<file path="config.mk">
export PLATFORM = ihp-sg13g2
export DESIGN_NAME = axis_msg_len_tracker_flat
export DESIGN_NICKNAME = d
export VERILOG_FILES = /design/src/rtl/axis_msg_len_tracker_pkg.sv /design/src/rtl/axis_msg_len_tracker_if.sv /design/src/rtl/axis_msg_len_tracker_fifo.sv /design/src/rtl/axis_msg_len_tracker.sv /design/src/flat_wrapper.sv
export SDC_FILE = /design/constraint.sdc
export NUM_CORES = 1
export LEC_CHECK = 0
export BUFFER_PORTS_ARGS = -buffer_cell sg13g2_buf_2
export CAP_MARGIN = 20
export CORE_ASPECT_RATIO = 0.5
export CORE_UTILIZATION = 60
export DETAILED_ROUTE_END_ITERATION = 8
export MAX_ROUTING_LAYER = Metal4
export PLACE_DENSITY = 0.81
export SYNTH_ARGS = -nofsm -noshare
export SYNTH_HDL_FRONTEND = slang
export SYNTH_SLANG_ARGS = --single-unit
</file>
<file path="constraint.sdc">
create_clock -name clk -period 4.42 [get_ports clk]
set_clock_uncertainty 0.15 [all_clocks]
set_input_delay 0.663 -clock clk [delete_from_list [all_inputs] [get_ports clk]]
set_output_delay 0.663 -clock clk [all_outputs]
set_load 0.05 [all_outputs]
</file>
<file path="src/rtl/axis_msg_len_tracker_pkg.sv">
// Shared types for the AXI-Stream message length tracker: the record
// layout at default widths, the channel-field width and the counting-mode encodings.
package msg_len_pkg;

  localparam int DEF_NUM_CHANNELS = 4;
  localparam int DEF_COUNT_W      = 16;
  localparam int CHAN_W           = $clog2(DEF_NUM_CHANNELS);

  typedef enum logic {
    COUNT_BEATS = 1'b0,
    COUNT_BYTES = 1'b1
  } count_mode_e;

  typedef struct packed {
    logic [CHAN_W-1:0]      chan;
    logic [DEF_COUNT_W-1:0] len;
    logic                   forced;
    logic                   sat;
  } msg_rec_t;

endpackage

</file>
<file path="src/rtl/axis_msg_len_tracker_if.sv">
// Bundles the monitored AXI-Stream sideband and the record read port.
// The master side drives the stream and consumes records; the slave side is the tracker.
interface axis_msg_len_tracker_if #(
  parameter int NUM_CHANNELS = 4,
  parameter int DATA_BYTES   = 8,
  parameter int COUNT_W      = 16
);

  localparam int CHAN_W = (NUM_CHANNELS > 1) ? $clog2(NUM_CHANNELS) : 1;

  logic                  s_tvalid;
  logic                  s_tready;
  logic                  s_tlast;
  logic [DATA_BYTES-1:0] s_tkeep;
  logic [CHAN_W-1:0]     s_tdest;

  logic                  rec_valid;
  logic                  rec_ready;
  logic [CHAN_W-1:0]     rec_chan;
  logic [COUNT_W-1:0]    rec_len;
  logic                  rec_forced;
  logic                  rec_sat;

  modport master (
    output s_tvalid, s_tready, s_tlast, s_tkeep, s_tdest, rec_ready,
    input  rec_valid, rec_chan, rec_len, rec_forced, rec_sat
  );

  modport slave (
    input  s_tvalid, s_tready, s_tlast, s_tkeep, s_tdest, rec_ready,
    output rec_valid, rec_chan, rec_len, rec_forced, rec_sat
  );

endinterface

</file>
<file path="src/rtl/axis_msg_len_tracker_fifo.sv">
// First-word-fall-through record FIFO. A push into a full FIFO is taken only
// when a pop happens in the same cycle; clear empties it synchronously.
module msg_rec_fifo
  import msg_len_pkg::*;
#(
  parameter int  DEPTH = 8,
  parameter type T     = msg_rec_t
) (
  input  logic clk,
  input  logic rst,
  input  logic clear,
  input  logic push,
  input  T     wr_data,
  input  logic pop,
  output T     rd_data,
  output logic full,
  output logic empty
);

  localparam int AW = $clog2(DEPTH);

  T              mem [DEPTH];
  logic [AW:0]   wr_ptr;
  logic [AW:0]   rd_ptr;
  logic          wr_en;
  logic          rd_en;

  // Pointers carry one wrap bit so full and empty are distinguishable
  assign empty = (wr_ptr == rd_ptr);
  assign full  = (wr_ptr[AW] != rd_ptr[AW]) && (wr_ptr[AW-1:0] == rd_ptr[AW-1:0]);
  assign wr_en = push && (!full || pop);
  assign rd_en = pop && !empty;

  assign rd_data = empty ? T'('0) : mem[rd_ptr[AW-1:0]];

  always_ff @(posedge clk or negedge rst) begin
    if (!rst) begin
      wr_ptr <= '0;
      rd_ptr <= '0;
    end else if (clear) begin
      wr_ptr <= '0;
      rd_ptr <= '0;
    end else begin
      if (wr_en) wr_ptr <= wr_ptr + (AW+1)'(1);
      if (rd_en) rd_ptr <= rd_ptr + (AW+1)'(1);
    end
  end

  always_ff @(posedge clk or negedge rst) begin
    if (!rst) begin
      for (int i = 0; i < DEPTH; i++) mem[i] <= T'('0);
    end else if (wr_en && !clear) begin
      mem[wr_ptr[AW-1:0]] <= wr_data;
    end
  end

endmodule

</file>
<file path="src/rtl/axis_msg_len_tracker.sv">
// Passive AXI-Stream monitor: per-destination message length counters (beats or
// bytes), closing on tlast or a programmable maximum, with records queued in a FIFO.
module axis_msg_len_tracker
  import msg_len_pkg::*;
#(
  parameter int NUM_CHANNELS = 4,
  parameter int DATA_BYTES   = 8,
  parameter int COUNT_W      = 16,
  parameter int FIFO_DEPTH   = 8
) (
  input  logic                 clk,
  input  logic                 rst,
  axis_msg_len_tracker_if.slave bus,
  input  logic                 clear,
  input  logic                 count_mode,
  input  logic [COUNT_W-1:0]   max_len,
  output logic [7:0]           drop_count,
  output logic                 overflow
);

  localparam int TDEST_W = (NUM_CHANNELS > 1) ? $clog2(NUM_CHANNELS) : 1;

  typedef struct packed {
    logic [TDEST_W-1:0] chan;
    logic [COUNT_W-1:0] len;
    logic               forced;
    logic               sat;
  } rec_t;

  logic [COUNT_W-1:0] cnt [NUM_CHANNELS];
  count_mode_e        mode;
  logic               chan_ok;
  logic               beat;
  logic [COUNT_W:0]   inc;
  logic [COUNT_W:0]   cur;
  logic [COUNT_W:0]   sum;
  logic               sat;
  logic [COUNT_W-1:0] len;
  logic               limit_hit;
  logic               close;
  logic               forced;
  logic               push;
  logic               pop;
  logic               dropped;
  logic               fifo_full;
  logic               fifo_empty;
  rec_t               wr_rec;
  rec_t               head;

  assign mode    = count_mode_e'(count_mode);
  assign chan_ok = ({1'b0, bus.s_tdest} < (TDEST_W+1)'(NUM_CHANNELS));
  assign beat    = bus.s_tvalid && bus.s_tready && chan_ok;

  // Byte mode adds the popcount of tkeep; an all-zero keep still forms a beat
  always_comb begin
    inc = '0;
    if (mode == COUNT_BYTES) begin
      for (int i = 0; i < DATA_BYTES; i++) begin
        inc = inc + {{COUNT_W{1'b0}}, bus.s_tkeep[i]};
      end
    end else begin
      inc = {{COUNT_W{1'b0}}, 1'b1};
    end
  end

  assign cur       = chan_ok ? {1'b0, cnt[bus.s_tdest]} : '0;
  assign sum       = cur + inc;
  assign sat       = sum[COUNT_W];
  assign len       = sat ? '1 : sum[COUNT_W-1:0];
  assign limit_hit = (max_len != '0) && (sum >= {1'b0, max_len});
  assign close     = beat && (bus.s_tlast || limit_hit);
  assign forced    = close && !bus.s_tlast;

  always_ff @(posedge clk or negedge rst) begin
    if (!rst) begin
      for (int c = 0; c < NUM_CHANNELS; c++) cnt[c] <= '0;
    end else if (clear) begin
      for (int c = 0; c < NUM_CHANNELS; c++) cnt[c] <= '0;
    end else if (beat) begin
      cnt[bus.s_tdest] <= close ? '0 : len;
    end
  end

  assign push    = close && !clear;
  assign pop     = bus.rec_valid && bus.rec_ready;
  assign dropped = push && fifo_full && !pop;

  always_comb begin
    wr_rec        = '0;
    wr_rec.chan   = bus.s_tdest;
    wr_rec.len    = len;
    wr_rec.forced = forced;
    wr_rec.sat    = sat;
  end

  msg_rec_fifo #(
    .DEPTH (FIFO_DEPTH),
    .T     (rec_t)
  ) u_fifo (
    .clk     (clk),
    .rst     (rst),
    .clear   (clear),
    .push    (push),
    .wr_data (wr_rec),
    .pop     (pop),
    .rd_data (head),
    .full    (fifo_full),
    .empty   (fifo_empty)
  );

  assign bus.rec_valid  = !fifo_empty;
  assign bus.rec_chan   = head.chan;
  assign bus.rec_len    = head.len;
  assign bus.rec_forced = head.forced;
  assign bus.rec_sat    = head.sat;

  // Loss accounting saturates so a long stall cannot wrap back to a small number
  always_ff @(posedge clk or negedge rst) begin
    if (!rst) begin
      drop_count <= '0;
      overflow   <= 1'b0;
    end else if (clear) begin
      drop_count <= '0;
      overflow   <= 1'b0;
    end else if (dropped) begin
      if (drop_count != 8'hFF) drop_count <= drop_count + 8'd1;
      overflow <= 1'b1;
    end
  end

endmodule

</file>
<file path="src/flat_wrapper.sv">
// flat-port wrapper written by rule: the top's interface ports become plain ports
module axis_msg_len_tracker_flat import msg_len_pkg::*;
#(
  parameter int NUM_CHANNELS = 4,
  parameter int DATA_BYTES   = 8,
  parameter int COUNT_W      = 16,
  parameter int FIFO_DEPTH   = 8
)
  (clk, rst, clear, count_mode, max_len, drop_count, overflow, bus_s_tvalid, bus_s_tready, bus_s_tlast, bus_s_tkeep, bus_s_tdest, bus_rec_ready, bus_rec_valid, bus_rec_chan, bus_rec_len, bus_rec_forced, bus_rec_sat);
  axis_msg_len_tracker_if #(.NUM_CHANNELS(NUM_CHANNELS), .DATA_BYTES(DATA_BYTES), .COUNT_W(COUNT_W)) bus_i ();
  input  logic clk;
  input  logic rst;
  input  logic clear;
  input  logic count_mode;
  input  logic [COUNT_W-1:0] max_len;
  output logic [7:0] drop_count;
  output logic overflow;
  input wire logic [$bits(bus_i.s_tvalid)-1:0] bus_s_tvalid;
  input wire logic [$bits(bus_i.s_tready)-1:0] bus_s_tready;
  input wire logic [$bits(bus_i.s_tlast)-1:0] bus_s_tlast;
  input wire logic [$bits(bus_i.s_tkeep)-1:0] bus_s_tkeep;
  input wire logic [$bits(bus_i.s_tdest)-1:0] bus_s_tdest;
  input wire logic [$bits(bus_i.rec_ready)-1:0] bus_rec_ready;
  output wire logic [$bits(bus_i.rec_valid)-1:0] bus_rec_valid;
  output wire logic [$bits(bus_i.rec_chan)-1:0] bus_rec_chan;
  output wire logic [$bits(bus_i.rec_len)-1:0] bus_rec_len;
  output wire logic [$bits(bus_i.rec_forced)-1:0] bus_rec_forced;
  output wire logic [$bits(bus_i.rec_sat)-1:0] bus_rec_sat;
  assign bus_i.s_tvalid = bus_s_tvalid;
  assign bus_i.s_tready = bus_s_tready;
  assign bus_i.s_tlast = bus_s_tlast;
  assign bus_i.s_tkeep = bus_s_tkeep;
  assign bus_i.s_tdest = bus_s_tdest;
  assign bus_i.rec_ready = bus_rec_ready;
  assign bus_rec_valid = bus_i.rec_valid;
  assign bus_rec_chan = bus_i.rec_chan;
  assign bus_rec_len = bus_i.rec_len;
  assign bus_rec_forced = bus_i.rec_forced;
  assign bus_rec_sat = bus_i.rec_sat;
  axis_msg_len_tracker #(.NUM_CHANNELS(NUM_CHANNELS), .DATA_BYTES(DATA_BYTES), .COUNT_W(COUNT_W), .FIFO_DEPTH(FIFO_DEPTH)) u_core (.clk(clk), .rst(rst), .bus(bus_i), .clear(clear), .count_mode(count_mode), .max_len(max_len), .drop_count(drop_count), .overflow(overflow));
endmodule
</file>
# Word level (Yosys, flattened, before mapping)
# Cells that the tools add are included.
# W data, S select, Z words.
[classes] addsub=11 order_cmp=6 n_eq_ne=4 mux=27 bitwise_logic=3 reduce_logical=28
[ops] cell="$bwmux W160" count=1
[ops] cell="$mux W64" count=2
[ops] cell="$add A17 B1 Y17" count=6
[ops] cell="$mux W16" count=5
[ops] cell="$mux W20" count=4
[ops] cell="$bwmux W64" count=1
[ops] cell="$bmux W20 S3" count=1
[ops] cell="$demux W20 S3" count=1
[ops] cell="$bmux W16 S2" count=1
[ops] cell="$demux W16 S2" count=1
[ops] cell="$mux W8" count=3
[ops] cell="$add A16 B17 Y17" count=1
[ops] cell="$ge A17 B16 Y1" count=1
[ops] cell="$mux W17" count=1
[ops] cell="$mux W4" count=4
[ops] cell="$reduce_bool A16 Y1" count=1
[ops] cell="$logic_and A1 B1 Y1" count=14
[ops] cell="$reduce_bool A2 Y1" count=5
[ops] cell="$add A4 B1 Y4 const B" count=2
[ops] cell="$add A8 B1 Y8 const B" count=1
[ops] cell="$ge A4 B4 Y1 const B" count=2
[ops] cell="$ne A8 B8 Y1 const B" count=1
[ops] cell="$not A3 Y4" count=2
[ops] cell="$logic_not A1 Y1" count=5
[ops] cell="other kinds (11)" count=13
[totals] reg_bits=241 out_inout_bits=30 wordCells=119

# Depth between registers and ports, before layout
[depth] ltp_word=18 depth_mapped=25 mapped_depth_nobuf=16

# Hierarchy
# A second synthesis with hierarchy kept.
[unflattened] hier_cells=1309 area_unflattened_um2=24955.0
[by_module_without_submodules] module="msg_rec_fifo" instances=1 cells_each=565 area_per_inst_um2=14640.4
[by_module_without_submodules] module="axis_msg_len_tracker" instances=1 cells_each=744 area_per_inst_um2=10314.7

# Worst setup path before layout
# No wires, ideal clock.
[synth_path] path_type="in2reg" from="in bus_s_tkeep[0]" to="reg u_core.u_fifo.mem[83] (netlist name)" arrival_ps=3482 t_required_ps=4148 path_slack_ps=665 stages=24 path_buffers=8 path_cell_list="buf_8 -> xnor2_1 -> xnor2_1 -> buf_8 -> mux2_1 -> o21ai_1 -> buf_2 -> or3_1 -> buf_2 -> a22oi_1 -> buf_4 -> nor4_2 -> or3_2 -> buf_8 -> nand4_1 -> xnor2_1 -> o21ai_1 -> or4_1 -> a21oi_1 -> o21ai_1 -> buf_4 -> nor4_2 -> buf_8 -> mux2_1"
[synth_between] elab_chain_len=16
[synth_rtl] element="start, declared" line="flat_wrapper.sv:21" text="input wire logic [$bits(bus_i.s_tkeep)-1:0] bus_s_tkeep;"
[synth_rtl] element="$add A1 B1 Y2 *" line="axis_msg_len_tracker.sv:59" text="inc = inc + {{COUNT_W{1'b0}}, bus.s_tkeep[i]};"
[synth_rtl] element="$add A17 B1 Y17 * (6 in series)" line="axis_msg_len_tracker.sv:59"
[synth_rtl] element="$mux W17 *" line="axis_msg_len_tracker.sv:57" text="if (mode == COUNT_BYTES) begin"
[synth_rtl] element="$add A16 B17 Y17 *" line="axis_msg_len_tracker.sv:67" text="assign sum = cur + inc;"
[synth_rtl] element="$ge A17 B16 Y1" line="axis_msg_len_tracker.sv:70" text="assign limit_hit = (max_len != '0) && (sum >= {1'b0, max_len});"
[synth_rtl] element="$logic_and A1 B1 Y1" line="axis_msg_len_tracker.sv:70"
[synth_rtl] element="$logic_or A1 B1 Y1" line="axis_msg_len_tracker.sv:71" text="assign close = beat && (bus.s_tlast || limit_hit);"
[synth_rtl] element="$logic_and A1 B1 Y1" line="axis_msg_len_tracker.sv:71"
[synth_rtl] element="$logic_and A1 B1 Y1" line="axis_msg_len_tracker.sv:84" text="assign push = close && !clear;"
[synth_rtl] element="$logic_and A1 B1 Y1" line="axis_msg_len_tracker_fifo.sv:31" text="assign wr_en = push && (!full || pop);"
[synth_rtl] element="$logic_and A1 B1 Y1" line="axis_msg_len_tracker_fifo.sv:52" text="end else if (wr_en && !clear) begin"
[synth_rtl] element="end signal, assigned by index" line="axis_msg_len_tracker_fifo.sv:53" text="mem[wr_ptr[AW-1:0]] <= wr_data;"
[synth_rtl] element="end, declared" line="axis_msg_len_tracker_fifo.sv:22" text="T mem [DEPTH];"
# Every way passes the cells marked *; elsewhere a longest branch is shown, timed or not.
# A chain may end at the register's enable or synchronous reset.

# Worst setup path in the final report
[layout_path] from="in bus_s_tkeep[0]" to="reg u_core.u_fifo.mem[92] (netlist name)"
# The elaborated chain is that of the path after synthesis.

==> flow_summary.toml <==
[outcome]
status = "completed"

[clock_network]
clockBufferDepth = 3
postCtsSetupRepairBufs = 0
clk_pin_slew_worst_paths_ns = 0.02
cts_buffers = 40
ctsHtreeMaxLevel = 3
cts_tree = "built"
insertion_delay_ns = 0.25
cts-root-buf = "buf_16"
cts_sinks = 241

[power]
fin_total_pwr_uw = 5353
ir_worst_vdd_v = 0.005918
comb_power_share = 0.058
p_int_uw = 4492
power.share.clock = 0.381
netSwitchingPower_uw = 859.2
p_leak_uw = 1.011
power_frac_seq = 0.560
switching_share = 0.1605
p_per_area_nw_per_um2 = 198.8

[worst_setup_path]
r2r_start = "u_core.cnt[53]$_DFFE_PN0P_"
crit_family = "simple AND/OR/NAND/NOR gates"
r2r_end = "u_core.u_fifo.mem[92]$_DFFE_PN0P_"
worst_path_max_delay_cell = "nor4_2"
slowest_delay_ns = 0.38
worstPathRequired_ns = 4.40
cp_num_buf_inv = 3
reg2reg_slack_ns = 1.12
path_cells = "buf_2 -> xnor2_1 -> xnor2_1 -> mux2_1 -> o21ai_1 -> or3_1 -> a22oi_1 -> nor3_1 -> or3_2 -> buf_1 -> a221oi_1 -> nand3b_1 -> a21o_1 -> or4_1 -> a21oi_1 -> o21ai_1 -> nor4_2 -> buf_1 -> mux2_1"
path_depth = 19
rr_worst_depth = 15
crit_type = "in2reg"
worst_setup_path_end_kind = "flop"
crit_arrival_ns = 4.16
cp_max_fo = 8
startpoint_type = "input pin"

[drt]
drc = 0
drt_iter0_drc = 595
metal4_length_um = 2263
wl_per_cell_um = 34.07
wl_um = 48140
wl_metal2_um = 24590
routed.top_layer = "Metal4"
vias = 10440
routed-wl-metal3_um = 21290
via_per_inst = 7.390
postRouteAntennaNets = 0
drt-pass1-iter-count = 5

[global_route]
grt_pass1_wl_um = 76250
grt_pass1_vias = 10730
grt-ovfl-total = 0
antenna_found_initial = 0
track_usage = 0.1546
grt_max_degree = 9

[sta]
hold_violations = 0
tightest_slew_ns = 1.139
setup_tns_ns = 0
fmax_mhz = 239.3
timing.final.crit_share = 0.9456
min_period_ns = 4.180
drv_fanout = 0
drv_slew = 0
rsz0062_at_grt = "no"
relSlewSlack = 0.5459
finalSetupViolCount = 0

[min_path]
min_path_cells = 2
hold_class = "reg2reg"
min_from = "u_core.cnt[47]$_DFFE_PN0P_"
min_to = "u_core.cnt[47]$_DFFE_PN0P_"

[placement]
gp_congestion = 0.6087
portBuffers = 63
dpl.hpwl_um = 34910
placed_cell_area_um2 = 25010

[floorplanning]
die_y_um = 177.3
coreArea_um2 = 39740
die_area_um2 = 56660
rows = 37
start_util = 0.6113
tap_cells = 0
die_w_um = 319.6
io_pins = 64

[synth]
yosys.area_share.simple = 0.1521
synthCells = 1269
yosysMostFrequentCell = "dfrbpq_1"
synth_top_area_frac = 0.4860
synth_commonest_cells = "dfrbpq_1, nand2_1, mux2_1"
syn-cell-area_um2 = 24290
synth_comb_area_leader = "multiplexers"
synth_compound_area_frac = 0.07318
synthXorXnorAreaFrac = 0.01972
yosysSeqAreaShare = 0.4860
synth_area_leaders = "dfrbpq_1, mux2_1, mux4_1, nand2_1, o21ai_1"
synth_flop_cell = "dfrbpq_1"
yosysWarningCount = 1
synthMuxAreaShare = 0.2147
yosysTopAreaCell = "dfrbpq_1"
ys_types = 35
syn_avg_cell_area_um2 = 19.14
synth_fp_nets = 1303
synth-seq-cells = 241

[flow_run]
maxCapViolCount = 0

[final_layout]
syn2layout_area_growth_pct = 10.83
stdcell_area_um2 = 26930
fin_util = 0.6775
fin_nets = 1446
drive_above_1_share = 0.09625
insertedDiodeCount = 0
[power groups by stage]
stage	logic [uW]	registers [uW]	clock network (uW)
6_report	312	3000	2040
5_1_grt	336	3000	2110
4_1_cts	307	3000	2040
3_5_place_dp	303	3020	0
3_3_place_gp	296	3020	0
2_1_floorplan	210	3020	0
[worst min-delay path, delay by kind of cell (launching register included)]
kind	cells	cell delay [ns]
simple gates	1	0.04
flops	1	0.17
compound gates	1	0.04
[stage by stage]
step | setup slack, ns | hold slack [ns] | cells
floorplan | 0.6654 | 0.1120 | 1269
global placement | 0.1360 | 0.1212 | 1370
detailed placement | 0.01911 | 0.1258 | 1370
CTS | 0.2624 | 0.1324 | 1413
global route | 0.01864 | 0.1466 | 1413
finish | 0.2404 | 0.1341 | 1413
[cells by family after synthesis]
group / count (synthesis)
xor gates and xnor gates: 33
and+or+nand+nor: 427
muxes: 227
buffers and inverters: 160
AOI/OAI and AO/OA: 181
DFF: 241
[layout by cell type, fill, tap and decap left out, types with 21 or more instances in the layout]
cell type	synthesis	final
buf_16	0	42
buf_2	19	74
nor2_1	49	49
buf_1	89	142
nand2_1	193	193
nand3_1	22	22
nor3_1	21	21
o21ai_1	92	92
nand2b_1	34	34
a21oi_1	54	54
inv_1	37	38
mux2_1	172	172
and2_1	24	24
dfrbpq_1	241	241
mux4_1	55	55
[how the worst max path moves through the flow]
stage	end	slack (ns)	startpoint
6_report	u_core.u_fifo.mem[92]$_DFFE_PN0P_	0.24	bus_s_tkeep[0]
5_1_grt	u_core.u_fifo.mem[93]$_DFFE_PN0P_	0.02	bus_s_tkeep[2]
4_1_cts	u_core.u_fifo.mem[92]$_DFFE_PN0P_	0.26	bus_s_tkeep[0]
3_5_place_dp	u_core.u_fifo.mem[92]$_DFFE_PN0P_	0.02	bus_s_tkeep[0]
3_3_place_gp	u_core.u_fifo.mem[95]$_DFFE_PN0P_	0.14	bus_s_tkeep[0]
2_1_floorplan	u_core.u_fifo.mem[83]$_DFFE_PN0P_	0.67	bus_s_tkeep[0]
[metal layers]
metal | global-route usage | vias to the layer above
Metal3 | 0.1730 | 402
Metal1 | - | 4980
Metal5 | - | -
Metal4 | 0.002323 | 0
Metal2 | 0.2828 | 5060
[state kept, by name, indices dropped and copies added, names as in the netlist]
register              flops
u_core.overflow           1
u_core.cnt               64
u_core.u_fifo.rd_ptr      4
u_core.u_fifo.mem       160
u_core.drop_count         8
u_core.u_fifo.wr_ptr      4
[final cells by class]
| class | instances | area, um2 |
|---|---|---|
| Clock buffer | 42 | 1905 |
| Clock inverter | 1 | 5.443 |
| Fill cell | 1620 | 12820 |
| Inverter | 37 | 201.4 |
| Multi-Input combinational cell | 868 | 11170 |
| Sequential cell | 241 | 11810 |
| Timing Repair Buffer | 224 | 1836 |
[timing repair]
| item | 4_1_cts | 5_1_grt |
|---|---|---|
| hold buffers | 0 | 0 |
| setup endpoints to repair | 0 | 4 |
| resized for setup | 0 | 1 |
Power figures use the tool's default switching activity.
